`src/rtl/blank_splitter_pkg.sv`:
```
// Shared video-timing defaults and the blank classifier state encoding.
package blank_splitter_pkg;

  localparam int SYNC_STAGES_DEF = 2;
  localparam int GLITCH_DEF      = 3;
  localparam int VTHRESH_DEF     = 1024;
  localparam int CW_DEF          = 13;
  localparam int LW_DEF          = 10;

  typedef enum logic [1:0] {
    ACTIVE = 2'd0,
    HBLK   = 2'd1,
    VBLK   = 2'd2
  } blank_state_e;

  function automatic int cntWidth(input int n);
    return (n > 1) ? $clog2(n) : 1;
  endfunction

endpackage

```
`src/rtl/blank_deglitch.sv`:
```
// Brings the asynchronous host blank into the CLK domain and suppresses
// pulses shorter than GLITCH cycles.
module blank_deglitch
  import blank_splitter_pkg::*;
#(
  parameter int SYNC_STAGES = SYNC_STAGES_DEF,
  parameter int GLITCH      = GLITCH_DEF
) (
  input  logic CLK,
  input  logic RST,
  input  logic nBLANK_IN,
  output logic filt
);

  localparam int GW = cntWidth(GLITCH);

  logic [SYNC_STAGES-1:0] r_sync;
  logic [GW-1:0]          r_cnt;
  logic                   r_filt;
  logic                   w_s;

  assign w_s  = r_sync[SYNC_STAGES-1];
  assign filt = r_filt;

  // The filtered level only follows s after GLITCH consecutive disagreeing cycles.
  always_ff @(posedge CLK) begin
    if (RST) begin
      r_sync <= '1;
      r_cnt  <= '0;
      r_filt <= 1'b1;
    end else begin
      r_sync <= {r_sync[SYNC_STAGES-2:0], nBLANK_IN};
      if (w_s != r_filt) begin
        if (r_cnt == GW'(GLITCH - 1)) begin
          r_filt <= w_s;
          r_cnt  <= '0;
        end else begin
          r_cnt <= r_cnt + GW'(1);
        end
      end else begin
        r_cnt <= '0;
      end
    end
  end

endmodule

```
`src/rtl/blank_splitter.sv`:
```
// Splits the deglitched host blank into horizontal and vertical blanks by
// duration, and reports line length and lines-per-frame.
module blank_splitter
  import blank_splitter_pkg::*;
#(
  parameter int SYNC_STAGES = SYNC_STAGES_DEF,
  parameter int GLITCH      = GLITCH_DEF,
  parameter int VTHRESH     = VTHRESH_DEF,
  parameter int CW          = CW_DEF,
  parameter int LW          = LW_DEF
) (
  input  logic          CLK,
  input  logic          RST,
  input  logic          nBLANK_IN,
  output logic          nBLANK_OUT,
  output logic          nHBLANK,
  output logic          nVBLANK,
  output logic [CW-1:0] HB_LEN,
  output logic [LW-1:0] LINES,
  output logic          FRAME
);

  logic w_filt;

  blank_deglitch #(
    .SYNC_STAGES(SYNC_STAGES),
    .GLITCH     (GLITCH)
  ) u_deglitch (
    .CLK      (CLK),
    .RST      (RST),
    .nBLANK_IN(nBLANK_IN),
    .filt     (w_filt)
  );

  blank_state_e  r_state, w_stateNext;
  logic [CW-1:0] r_dur, w_durNext;
  logic [LW-1:0] r_lineCnt, w_lineCntNext;
  logic [CW-1:0] r_hbLen, w_hbLenNext;
  logic [LW-1:0] r_lines, w_linesNext;
  logic          r_nH, w_nHNext;
  logic          r_nV, w_nVNext;
  logic          r_frame, w_frameNext;

  assign nBLANK_OUT = w_filt;
  assign nHBLANK    = r_nH;
  assign nVBLANK    = r_nV;
  assign HB_LEN     = r_hbLen;
  assign LINES      = r_lines;
  assign FRAME      = r_frame;

  always_ff @(posedge CLK) begin
    if (RST) begin
      r_state   <= ACTIVE;
      r_dur     <= '0;
      r_lineCnt <= '0;
      r_hbLen   <= '0;
      r_lines   <= '0;
      r_nH      <= 1'b1;
      r_nV      <= 1'b1;
      r_frame   <= 1'b0;
    end else begin
      r_state   <= w_stateNext;
      r_dur     <= w_durNext;
      r_lineCnt <= w_lineCntNext;
      r_hbLen   <= w_hbLenNext;
      r_lines   <= w_linesNext;
      r_nH      <= w_nHNext;
      r_nV      <= w_nVNext;
      r_frame   <= w_frameNext;
    end
  end

  // A rising filt is tested before the threshold so a simultaneous end stays horizontal.
  always_comb begin
    w_stateNext   = r_state;
    w_durNext     = r_dur;
    w_lineCntNext = r_lineCnt;
    w_hbLenNext   = r_hbLen;
    w_linesNext   = r_lines;
    w_nHNext      = r_nH;
    w_nVNext      = r_nV;
    w_frameNext   = 1'b0;
    unique case (r_state)
      ACTIVE: begin
        w_durNext = '0;
        if (!w_filt) begin
          w_stateNext = HBLK;
          w_nHNext    = 1'b0;
          w_durNext   = CW'(1);
        end
      end
      HBLK: begin
        if (w_filt) begin
          w_stateNext = ACTIVE;
          w_nHNext    = 1'b1;
          w_hbLenNext = r_dur;
          w_durNext   = '0;
          if (r_lineCnt != '1) w_lineCntNext = r_lineCnt + LW'(1);
        end else begin
          w_durNext = r_dur + CW'(1);
          if (r_dur == CW'(VTHRESH - 1)) begin
            w_stateNext = VBLK;
            w_nHNext    = 1'b1;
            w_nVNext    = 1'b0;
          end
        end
      end
      VBLK: begin
        if (w_filt) begin
          w_stateNext   = ACTIVE;
          w_nVNext      = 1'b1;
          w_linesNext   = r_lineCnt;
          w_lineCntNext = '0;
          w_frameNext   = 1'b1;
          w_durNext     = '0;
        end else if (r_dur != '1) begin
          w_durNext = r_dur + CW'(1);
        end
      end
      default: begin
        w_stateNext = ACTIVE;
        w_nHNext    = 1'b1;
        w_nVNext    = 1'b1;
        w_durNext   = '0;
      end
    endcase
  end

endmodule

```
`config.mk`:
```
export PLATFORM = ihp-sg13g2
export DESIGN_NAME = blank_splitter
export DESIGN_NICKNAME = d
export VERILOG_FILES = /design/src/rtl/blank_splitter_pkg.sv /design/src/rtl/blank_deglitch.sv /design/src/rtl/blank_splitter.sv
export SDC_FILE = /design/constraint.sdc
export NUM_CORES = 1
export LEC_CHECK = 0
export ABC_CLOCK_PERIOD_IN_PS = 2200
export BUFFER_PORTS_ARGS = -buffer_cell sg13g2_buf_2
export CAP_MARGIN = 20
export CORE_AREA = 24 24 147 199
export DETAILED_ROUTE_END_ITERATION = 10
export DIE_AREA = 0 0 171 223
export SKIP_CTS_REPAIR_TIMING = 1
export SLEW_MARGIN = 20
export SYNTH_ARGS = -nofsm -noshare
export SYNTH_HDL_FRONTEND = slang
export SYNTH_SLANG_ARGS = --single-unit
```
`constraint.sdc`:
```
create_clock -name CLK -period 2.2 [get_ports CLK]
set_input_delay 0.33 -clock CLK [delete_from_list [all_inputs] [get_ports CLK]]
set_output_delay 0.33 -clock CLK [all_outputs]
set_load 0.1 [all_outputs]
```
==> results of run 1 <==
==> flip-flops by register name (all words and copies together) (netlist names) <==
register / flops
r_dur: 13
FRAME: 1
nVBLANK: 1
r_state: 2
nHBLANK: 1
u_deglitch.r_sync: 2
r_lineCnt: 10
u_deglitch.r_cnt: 2
u_deglitch.filt: 1
LINES: 10
HB_LEN: 13
==> how the worst max path moves through the flow <==
| stage | end | slack [ns] | cells past startpoint |
|---|---|---|---|
| 2_1_floorplan | r_lineCnt[9]$_SDFFE_PP0P_ | 0.93 | 5 |
| 3_3_place_gp | HB_LEN[7]$_SDFFE_PP0P_ | 0.90 | 6 |
| 3_5_place_dp | HB_LEN[6]$_SDFFE_PP0P_ | 0.85 | 6 |
| 4_1_cts | nBLANK_OUT | 0.92 | 2 |
| 5_1_grt | r_lineCnt[5]$_SDFFE_PP0P_ | 0.79 | 5 |
| 6_report | r_dur[8]$_SDFFE_PP0P_ | 0.94 | 4 |
==> layout make-up <==
| type | instances | share of cell area [%] |
|---|---|---|
| Timing Repair Buffer | 49 | 6.77 |
| Clock buffer | 9 | 3.52 |
| Inverter | 8 | 0.722 |
| Sequential cell | 56 | 45.5 |
| Tie cell | 56 | 6.74 |
| Multi-Input combinational cell | 230 | 36.8 |
==> per-layer routing <==
layer	global-route usage (%)	routed length [um]	vias to the layer above
Metal4	0	221	0
Metal2	9.57	5460	1052
Metal1	-	-	1281
Metal5	0	0	-
Metal3	4.38	3370	42
==> logic make-up after synthesis <==
| group | synth area share, % |
|---|---|
| compound gates | 11.6 |
| xor+xnor | 3.34 |
| buf+inv | 4.60 |
| flops | 52.7 |
| other cells | 0.139 |
| simple gates | 27.7 |
==> Yosys cell counts <==
library cell	count
nor3_1	11
tiehi	1
or2_1	6
buf_1	11
xor2_1	3
nand2b_1	10
and4_1	6
nand2b_2	2
nor2_1	7
a221oi_1	5
and2_1	7
and3_1	1
a21oi_2	1
nor4_1	9
buf_16	1
nand2_1	60
nor2b_1	3
nand3_1	5
buf_2	2
inv_1	8
nand4_1	16
dfrbpq_1	56
nor2_2	3
nor4_2	2
nor3_2	2
xnor2_1	9
buf_4	2
o21ai_1	19
nand2_2	1
a21oi_1	38
or4_1	1
nand3b_1	3
buf_8	1
==> report_power, final <==
| part | switching (W) | internal (W) | total, W |
|---|---|---|---|
| combinational | 0.0000214 | 0.00000798 | 0.0000294 |
| sequential | 0.000000554 | 0.00137 | 0.00137 |
| clock | 0.000236 | 0.000301 | 0.000538 |
| total | 0.000257 | 0.00168 | 0.00194 |
==> stage by stage <==
stage	power [W]	worst slack, ns
after floorplan	0.00140	0.932
after global placement	0.00141	0.901
after detailed placement	0.00141	0.846
after CTS	0.00195	0.920
after global routing	0.00199	0.788
final	0.00194	0.944
==> reports/results.txt, run 1 <==
kind of critical path - reg2reg
Worst-path clk slew - 0.03 ns
cells on worst reg2reg path - 4
worst path bufs/invs - 0
final RePlAce weighted congestion - 0.457
sequential share of the synthesized area - 52.7%
crit path cell chain - nand2b_2, nor4_2, nand3b_1, o21ai_1
status - complete, no violations
latest clock arrival within the worst-skew pair - 0.18 ns
largest net degree at the start of global routing - 9
Worst Path Required - 2.24 ns
CP Launch Point - r_state[1]$_SDFFE_PP0P_
Layout area overhead - 15.8%
sequential cell area - 2740 um2
syn avg cell area - 16.7 um2
share of cells above drive strength 1 - 12.0%
# rows - 45
Mapped Cells - 312
vias in the first global route - 2463
Slew headroom - 87.6%
Startpoint Class - flop
VDD IR max - 3.79 mV
Num CTS Buffers - 9
Slowest Stage Delay on Critical Path - 0.34 ns
Initial Util - 24.9%
most frequent cells in the layout - nand2_1 (60), dfrbpq_1 (56), tiehi (56)
Fin. Hold Viols - 0
hold path start - u_deglitch.r_cnt[0]$_SDFF_PP0_
# setup viols final - 0
maximum fanout along the worst path - 8
Via density - 5.82
multi-input logic area - 2220 um2
Worst-Margin Slew - 0.310 ns
CTS tree - done
IO Pins - 30
R2R Path Start - r_state[1]$_SDFFE_PP0P_
Placed Area - 5820 um2
CTS Sinks - 56
Worst Setup End Kind - flop
Hold Slack - 0.274 ns
cell taking the most area after synthesis - dfrbpq_1
Port-buffer cells - 29
Syn Std Cell Area - 5210 um2
die height - 223 um
Root Driver - buf_8
signal arrival time at the worst endpoint - 1.30 ns
CTS H-tree depth - 3
first-pass GRT wire length - 14700 um
Hold Crit Endpoint - u_deglitch.r_cnt[0]$_SDFF_PP0_
largest cells by area after synthesis - dfrbpq_1 (53%), nand2_1 (8.4%), a21oi_1 (6.6%), nand4_1 (3.3%), o21ai_1 (3.3%)
fill count - 1418
Syn. warnings - 1
Die ar. - 38100 um2
DR iter-0 viols - 168
library cells used by synthesis - 33
CP delay by family, top - simple AND/OR/NAND/NOR gates
Critical R2R Capture - r_dur[8]$_SDFFE_PP0P_
crit path max-delay cell type - nand3b_1
pwr/cell area - 321 nW/um2
total grt overflow - 0
# Taps - 0
#FFs+latches synth - 56
final slew viol count - 0
dpl hpwl - 7090 um
clk buf depth - 2
final wirelength - 9050 um
unrepaired setup endpoints after global routing - false
vias after detailed routing - 2375
Post-DRT Antenna Nets - 0
final non-filler cell total - 408
Die X - 171 um
Core Area - 20900 um2
nets - 413
Final Cell Area - 6030 um2
Max Cap Viol - 0
WL/cell - 22.2 um
initial antenna violation count - 0
Pleak - 946 nW
Synth top area share - 52.7%
Final Util - 28.9%
fin crit period - 1.26 ns
hold-critical path depth - 1
# diodes - 0
DR DRC count - 0
Placed Instances - 399
Peak Freq - 796 MHz
pins over their fanout limit - 0
worst reg2reg setup slack - 0.94 ns
final worst path period share - 57.1%
commonest non-fill, non-tap cell in the layout - nand2_1
Total GRT Usage - 3.34%
hold crit path type - reg2reg
Detailed Routing Iterations Pass 1 - 4
Final Skew - 0.00273 ns
Final TNS setup - 0 ns
Power figures use the tool's default switching activity.
==> run 2: changes to the inputs <==
ABC_CLOCK_PERIOD_IN_PS = 1310   (was 2200)
clock period = 1.31 ns   (was 2.2 ns; I/O delays follow)
==> reports/results.txt, run 2 (same netlist as run 1, synthesis figures left out) <==
Critical R2R Capture - r_lineCnt[4]$_SDFFE_PP0P_
vias in the first global route - 2354 (-4.4%)
# setup viols final - 0 (unchanged)
VDD IR max - 9.02 mV (+140%)
# rows - 45 (unchanged)
Total GRT Usage - 3.28% (-0.060 points)
worst reg2reg setup slack - 0.13 ns (-0.82 ns)
share of cells above drive strength 1 - 11.9% (-0.11 points)
Final Skew - 0.00153 ns (-0.00120 ns)
pins over their fanout limit - 0 (unchanged)
# diodes - 0 (unchanged)
final worst path period share - 90.3% (+33 points)
pwr/cell area - 529 nW/um2 (+65%)
Slew headroom - 87.5% (-0.16 points)
Max Cap Viol - 0 (unchanged)
Hold Crit Endpoint - u_deglitch.r_sync[0]$_SDFF_PP1_
status - complete, no violations
most frequent cells in the layout - nand2_1 (60), dfrbpq_1 (56), tiehi (56)
Detailed Routing Iterations Pass 1 - 4 (unchanged)
DR iter-0 viols - 183 (+8.9%)
vias after detailed routing - 2438 (+2.7%)
cells on worst reg2reg path - 5 (+1)
hold path start - nBLANK_IN
fill count - 1413 (-0.35%)
latest clock arrival within the worst-skew pair - 0.18 ns (about the same)
Layout area overhead - 17.6%
largest net degree at the start of global routing - 9 (unchanged)
final wirelength - 9070 um (+0.19%)
initial antenna violation count - 0 (unchanged)
Worst Path Required - 1.35 ns (-0.89 ns)
Post-DRT Antenna Nets - 0 (unchanged)
hold crit path type - in2reg
IO Pins - 30 (unchanged)
commonest non-fill, non-tap cell in the layout - nand2_1
dpl hpwl - 7070 um (-0.35%)
unrepaired setup endpoints after global routing - false
CTS H-tree depth - 3 (unchanged)
CTS Sinks - 56 (unchanged)
signal arrival time at the worst endpoint - 1.23 ns (-0.07 ns)
Startpoint Class - flop
Total Power - 0.00324 W (+67%)
hold-critical path depth - 2 (+1)
total grt overflow - 0 (unchanged)
final RePlAce weighted congestion - 0.455 (-0.39%)
nets - 425 (+2.9%)
WL/cell - 21.6 um (-2.7%)
Pleak - 941 nW (-0.51%)
Final TNS setup - 0 ns (unchanged)
Worst Setup End Kind - flop
Num CTS Buffers - 9 (unchanged)
Worst-path clk slew - 0.03 ns (about the same)
Peak Freq - 845 MHz (+6.2%)
Die X - 171 um (unchanged)
Worst-Margin Slew - 0.314 ns (+0.00404 ns)
Final Util - 29.3% (+0.45 points)
Fin. Hold Viols - 0 (unchanged)
CTS tree - done
PnR worst setup slack - 0.127 ns (-0.817 ns)
DR DRC count - 0 (unchanged)
dpl ws - 0.0967 ns (-0.749 ns)
Via density - 5.80 (-0.28%)
Root Driver - buf_8
maximum fanout along the worst path - 8 (unchanged)
first-pass GRT wire length - 14300 um (-2.5%)
kind of critical path - reg2reg
die height - 223 um (unchanged)
fin crit period - 1.18 ns (-0.0731 ns)
Hold Slack - 0.183 ns (-0.0912 ns)
# Taps - 0 (unchanged)
Die ar. - 38100 um2 (unchanged)
clk buf depth - 2 (unchanged)
Core Area - 20900 um2 (unchanged)
Initial Util - 24.9% (unchanged)
R2R Path Start - r_state[1]$_SDFFE_PP0P_
final slew viol count - 0 (unchanged)
Port-buffer cells - 29 (unchanged)
-- run 2: through the flow --
stage               std cells  area [um2]
finish                    420        6130
global route              420        6130
CTS                       418        6110
detailed placement        409        5890
global placement          409        5890
floorplan                 367        5610
-- run 2: final cells by class --
class                   count  area (um2)  area share, %
clock buffers               9         212           3.46
inverters                   8        43.5          0.711
multi-input cells         230        2220           36.2
flip-flops and latches     56        2740           44.8
tie cells                  56         406           6.63
repair buffers             61         503           8.20
-- run 2: worst max path at each step --
stage	start	end	cells after the start	slack, ns
after floorplan	u_deglitch.filt$_SDFFE_PP1P_	r_lineCnt[9]$_SDFFE_PP0P_	5	0.04
after global placement	r_dur[0]$_SDFFE_PP0P_	r_dur[10]$_SDFFE_PP0P_	5	0.14
after detailed placement	r_dur[0]$_SDFFE_PP0P_	r_dur[9]$_SDFFE_PP0P_	5	0.1
after CTS	r_dur[0]$_SDFFE_PP0P_	r_dur[9]$_SDFFE_PP0P_	5	0.07
after global routing	r_state[1]$_SDFFE_PP0P_	r_lineCnt[2]$_SDFFE_PP0P_	5	0.02
final	r_state[1]$_SDFFE_PP0P_	r_lineCnt[4]$_SDFFE_PP0P_	5	0.13
-- run 2: where the power goes --
part	switching, W	internal, W	total (W)
registers	0.000000965	0.00230	0.00230
logic	0.0000365	0.0000151	0.0000517
clock network	0.000383	0.000505	0.000889
-- run 2: per-layer routing --
layer	share of wire, %	up-vias	routed length, um	global-route usage (%)
Metal2	58	1077	5270	9.41
Metal4	3.7	0	334	0.0828
Metal5	0	-	0	0
Metal1	-	1300	-	-
Metal3	38	61	3460	4.23
-- run 2: worst max-delay path, cell delays in order (launching register included) --
cell and delay (ns):
dfrbpq_1 0.27, xnor2_1 0.25, nand2b_2 0.16, buf_1 0.17
nor3_1 0.09, o21ai_1 0.11
==> run 3: changes to the inputs <==
ABC_CLOCK_PERIOD_IN_PS = 1000   (was 1310)
CTS_CLUSTER_SIZE = 6   (was unset)
clock period = 1 ns   (was 1.31 ns; I/O delays follow)
==> reports/results.txt, run 3 (same netlist as run 1, synthesis figures left out) <==
status - finished with violations
failing checks - negative setup slack
final worst path period share - 104% (+14 points)
pins over their fanout limit - 0 (unchanged)
hold crit path type - in2reg
DR DRC count - 0 (unchanged)
commonest non-fill, non-tap cell in the layout - buf_1
signal arrival time at the worst endpoint - 1.09 ns (-0.14 ns)
Post-DRT Antenna Nets - 0 (unchanged)
Initial Util - 24.9% (unchanged)
fill count - 1402 (-0.78%)
Worst-path clk slew - 0.03 ns (about the same)
crit path max-delay cell type - dfrbpq_2
Worst-Margin Slew - 0.223 ns (-0.0918 ns)
vias after detailed routing - 2689 (+10%)
Root Driver - buf_8
clk buf depth - 2 (unchanged)
switching pwr - 0.000592 W (+41%)
Total GRT Usage - 3.67% (+0.39 points)
Slew headroom - 91.1% (+3.7 points)
first-pass GRT wire length - 16000 um (+12%)
dpl hpwl - 7990 um (+13%)
most frequent cells in the layout - buf_1 (72), tiehi (56), nand2_1 (56)
Peak Freq - 961 MHz (+14%)
CP delay by family, top - simple AND/OR/NAND/NOR gates
Final TNS setup - -0.309 ns (-0.309 ns)
Core Area - 20900 um2 (unchanged)
WL/cell - 21.7 um (+0.54%)
Worst Setup End Kind - flop
Detailed Routing Iterations Pass 1 - 4 (unchanged)
pwr/cell area - 638 nW/um2 (+21%)
VDD IR max - 15.0 mV (+67%)
CTS Sinks - 56 (unchanged)
# diodes - 0 (unchanged)
GR peak layer - Metal2
DR iter-0 viols - 205 (+12%)
initial antenna violation count - 0 (unchanged)
CTS H-tree depth - 3 (unchanged)
Int Pwr - 0.00378 W (+34%)
final wirelength - 10500 um (+16%)
Metal4 Usage GRT - 0% (-0.083 points)
Slowest Stage Delay on Critical Path - 0.19 ns (-0.08 ns)
final slew viol count - 0 (unchanged)
Via density - 5.54 (-4.5%)
die height - 223 um (unchanged)
unrepaired setup endpoints after global routing - true
# setup viols final - 15 (+15)
kind of critical path - reg2reg
Flop pwr share - 69.0% (-2.0 points)
# rows - 45 (unchanged)
IO Pins - 30 (unchanged)
grt Metal3 use - 4.67% (+0.44 points)
hold-critical path depth - 2 (unchanged)
Num CTS Buffers - 9 (unchanged)
Port-buffer cells - 29 (unchanged)
largest net degree at the start of global routing - 9 (unchanged)
vias in the first global route - 2604 (+11%)
Pleak - 901 nW (-4.2%)
Fin. Hold Viols - 0 (unchanged)
Die X - 171 um (unchanged)
Clock power frac - 29.3% (+1.9 points)
fin crit period - 1.04 ns (-0.143 ns)
Metal2 Resource Use GR - 10.7% (+1.3 points)
maximum fanout along the worst path - 5 (-3)
CTS tree - done
cells on worst reg2reg path - 6 (+1)
Final Skew - 0.00446 ns (+0.00294 ns)
Max Cap Viol - 0 (unchanged)
latest clock arrival within the worst-skew pair - 0.18 ns (about the same)
Startpoint Class - flop
nets - 483 (+14%)
# Taps - 0 (unchanged)
Layout area overhead - 31.5%
sequential cell area - 2770 um2 (+1.1%)
Worst Path Required - 1.05 ns (-0.30 ns)
CP dominant cell by count - buf_2
Hold Slack - 0.136 ns (-0.0465 ns)
PnR worst setup slack - -0.0402 ns (-0.167 ns)
final RePlAce weighted congestion - 0.459 (+0.90%)
crit path cell chain - nand4_1, buf_2, nor4_2, buf_2, nand2_2, a21oi_2
Die ar. - 38100 um2 (unchanged)
share of cells above drive strength 1 - 22.5% (+11 points)
multi-input logic area - 2320 um2 (+4.5%)
total grt overflow - 0 (unchanged)
Sw Share - 13.5% (+0.58 points)
Levels on crit path - 6 (+1)
Combinational Power Share - 1.7% (about the same)
worst path bufs/invs - 2 (+1)
[run 3: cell count changes in the layout (fill, tap and decap cells not counted), moves of 3 or more]
| cell | delta |
|---|---|
| buf_2 | +16 |
| a21oi_2 | +6 |
| a21oi_1 | -6 |
| buf_4 | +4 |
| nor4_1 | -3 |
| nor4_2 | +3 |
| nand2_2 | +4 |
| nand2_1 | -4 |
| buf_1 | +41 |
| dfrbpq_2 | +16 |
| dfrbpq_1 | -16 |
| buf_8 | +4 |
[run 3: final timing paths]
path                                       start                               to  slack [ns]
setup / recovery           r_dur[8]$_SDFFE_PP0P_            r_dur[2]$_SDFFE_PP0P_       -0.04
hold / removal                         nBLANK_IN  u_deglitch.r_sync[0]$_SDFF_PP1_        0.14
setup reg to reg           r_dur[8]$_SDFFE_PP0P_            r_dur[2]$_SDFFE_PP0P_       -0.04
hold reg to reg   u_deglitch.r_cnt[1]$_SDFF_PP0_   u_deglitch.r_cnt[0]$_SDFF_PP0_        0.28
[run 3: cell type report]
class                           count  share of cell area (%)
Sequential cell                    56                    40.5
Tie cell                           56                    5.93
Inverter                            8                   0.636
Timing Repair Buffer              119                    15.3
Multi-Input combinational cell    230                    33.8
Clock buffer                       16                    3.84
[run 3: power by group through the flow]
stage                     combinational (W)  clock [W]  sequential, W
after CTS                         0.0000706    0.00133        0.00301
final                             0.0000746    0.00128        0.00301
after detailed placement          0.0000704          0        0.00304
after floorplan                   0.0000488          0        0.00304
after global placement            0.0000704          0        0.00304
after global routing              0.0000856    0.00141        0.00301
[run 3: metrics by stage]
step	setup WS, ns	std cells	total power, W	cell area [um2]	utilization [%]
finish	-0.0402	485	0.00437	6850	32.8
global route	-0.109	485	0.00451	6850	32.8
CTS	-0.0532	470	0.00441	6560	31.4
global placement	-0.0312	454	0.00311	6290	30.1
floorplan	-0.0477	367	0.00309	5620	-
detailed placement	-0.0316	454	0.00311	6290	30.1
[run 3: layer usage]
metal | share of wire (%) | wire (um)
Metal3 | 36 | 3750
Metal4 | 5.7 | 604
Metal2 | 59 | 6180
Metal5 | 0 | 0
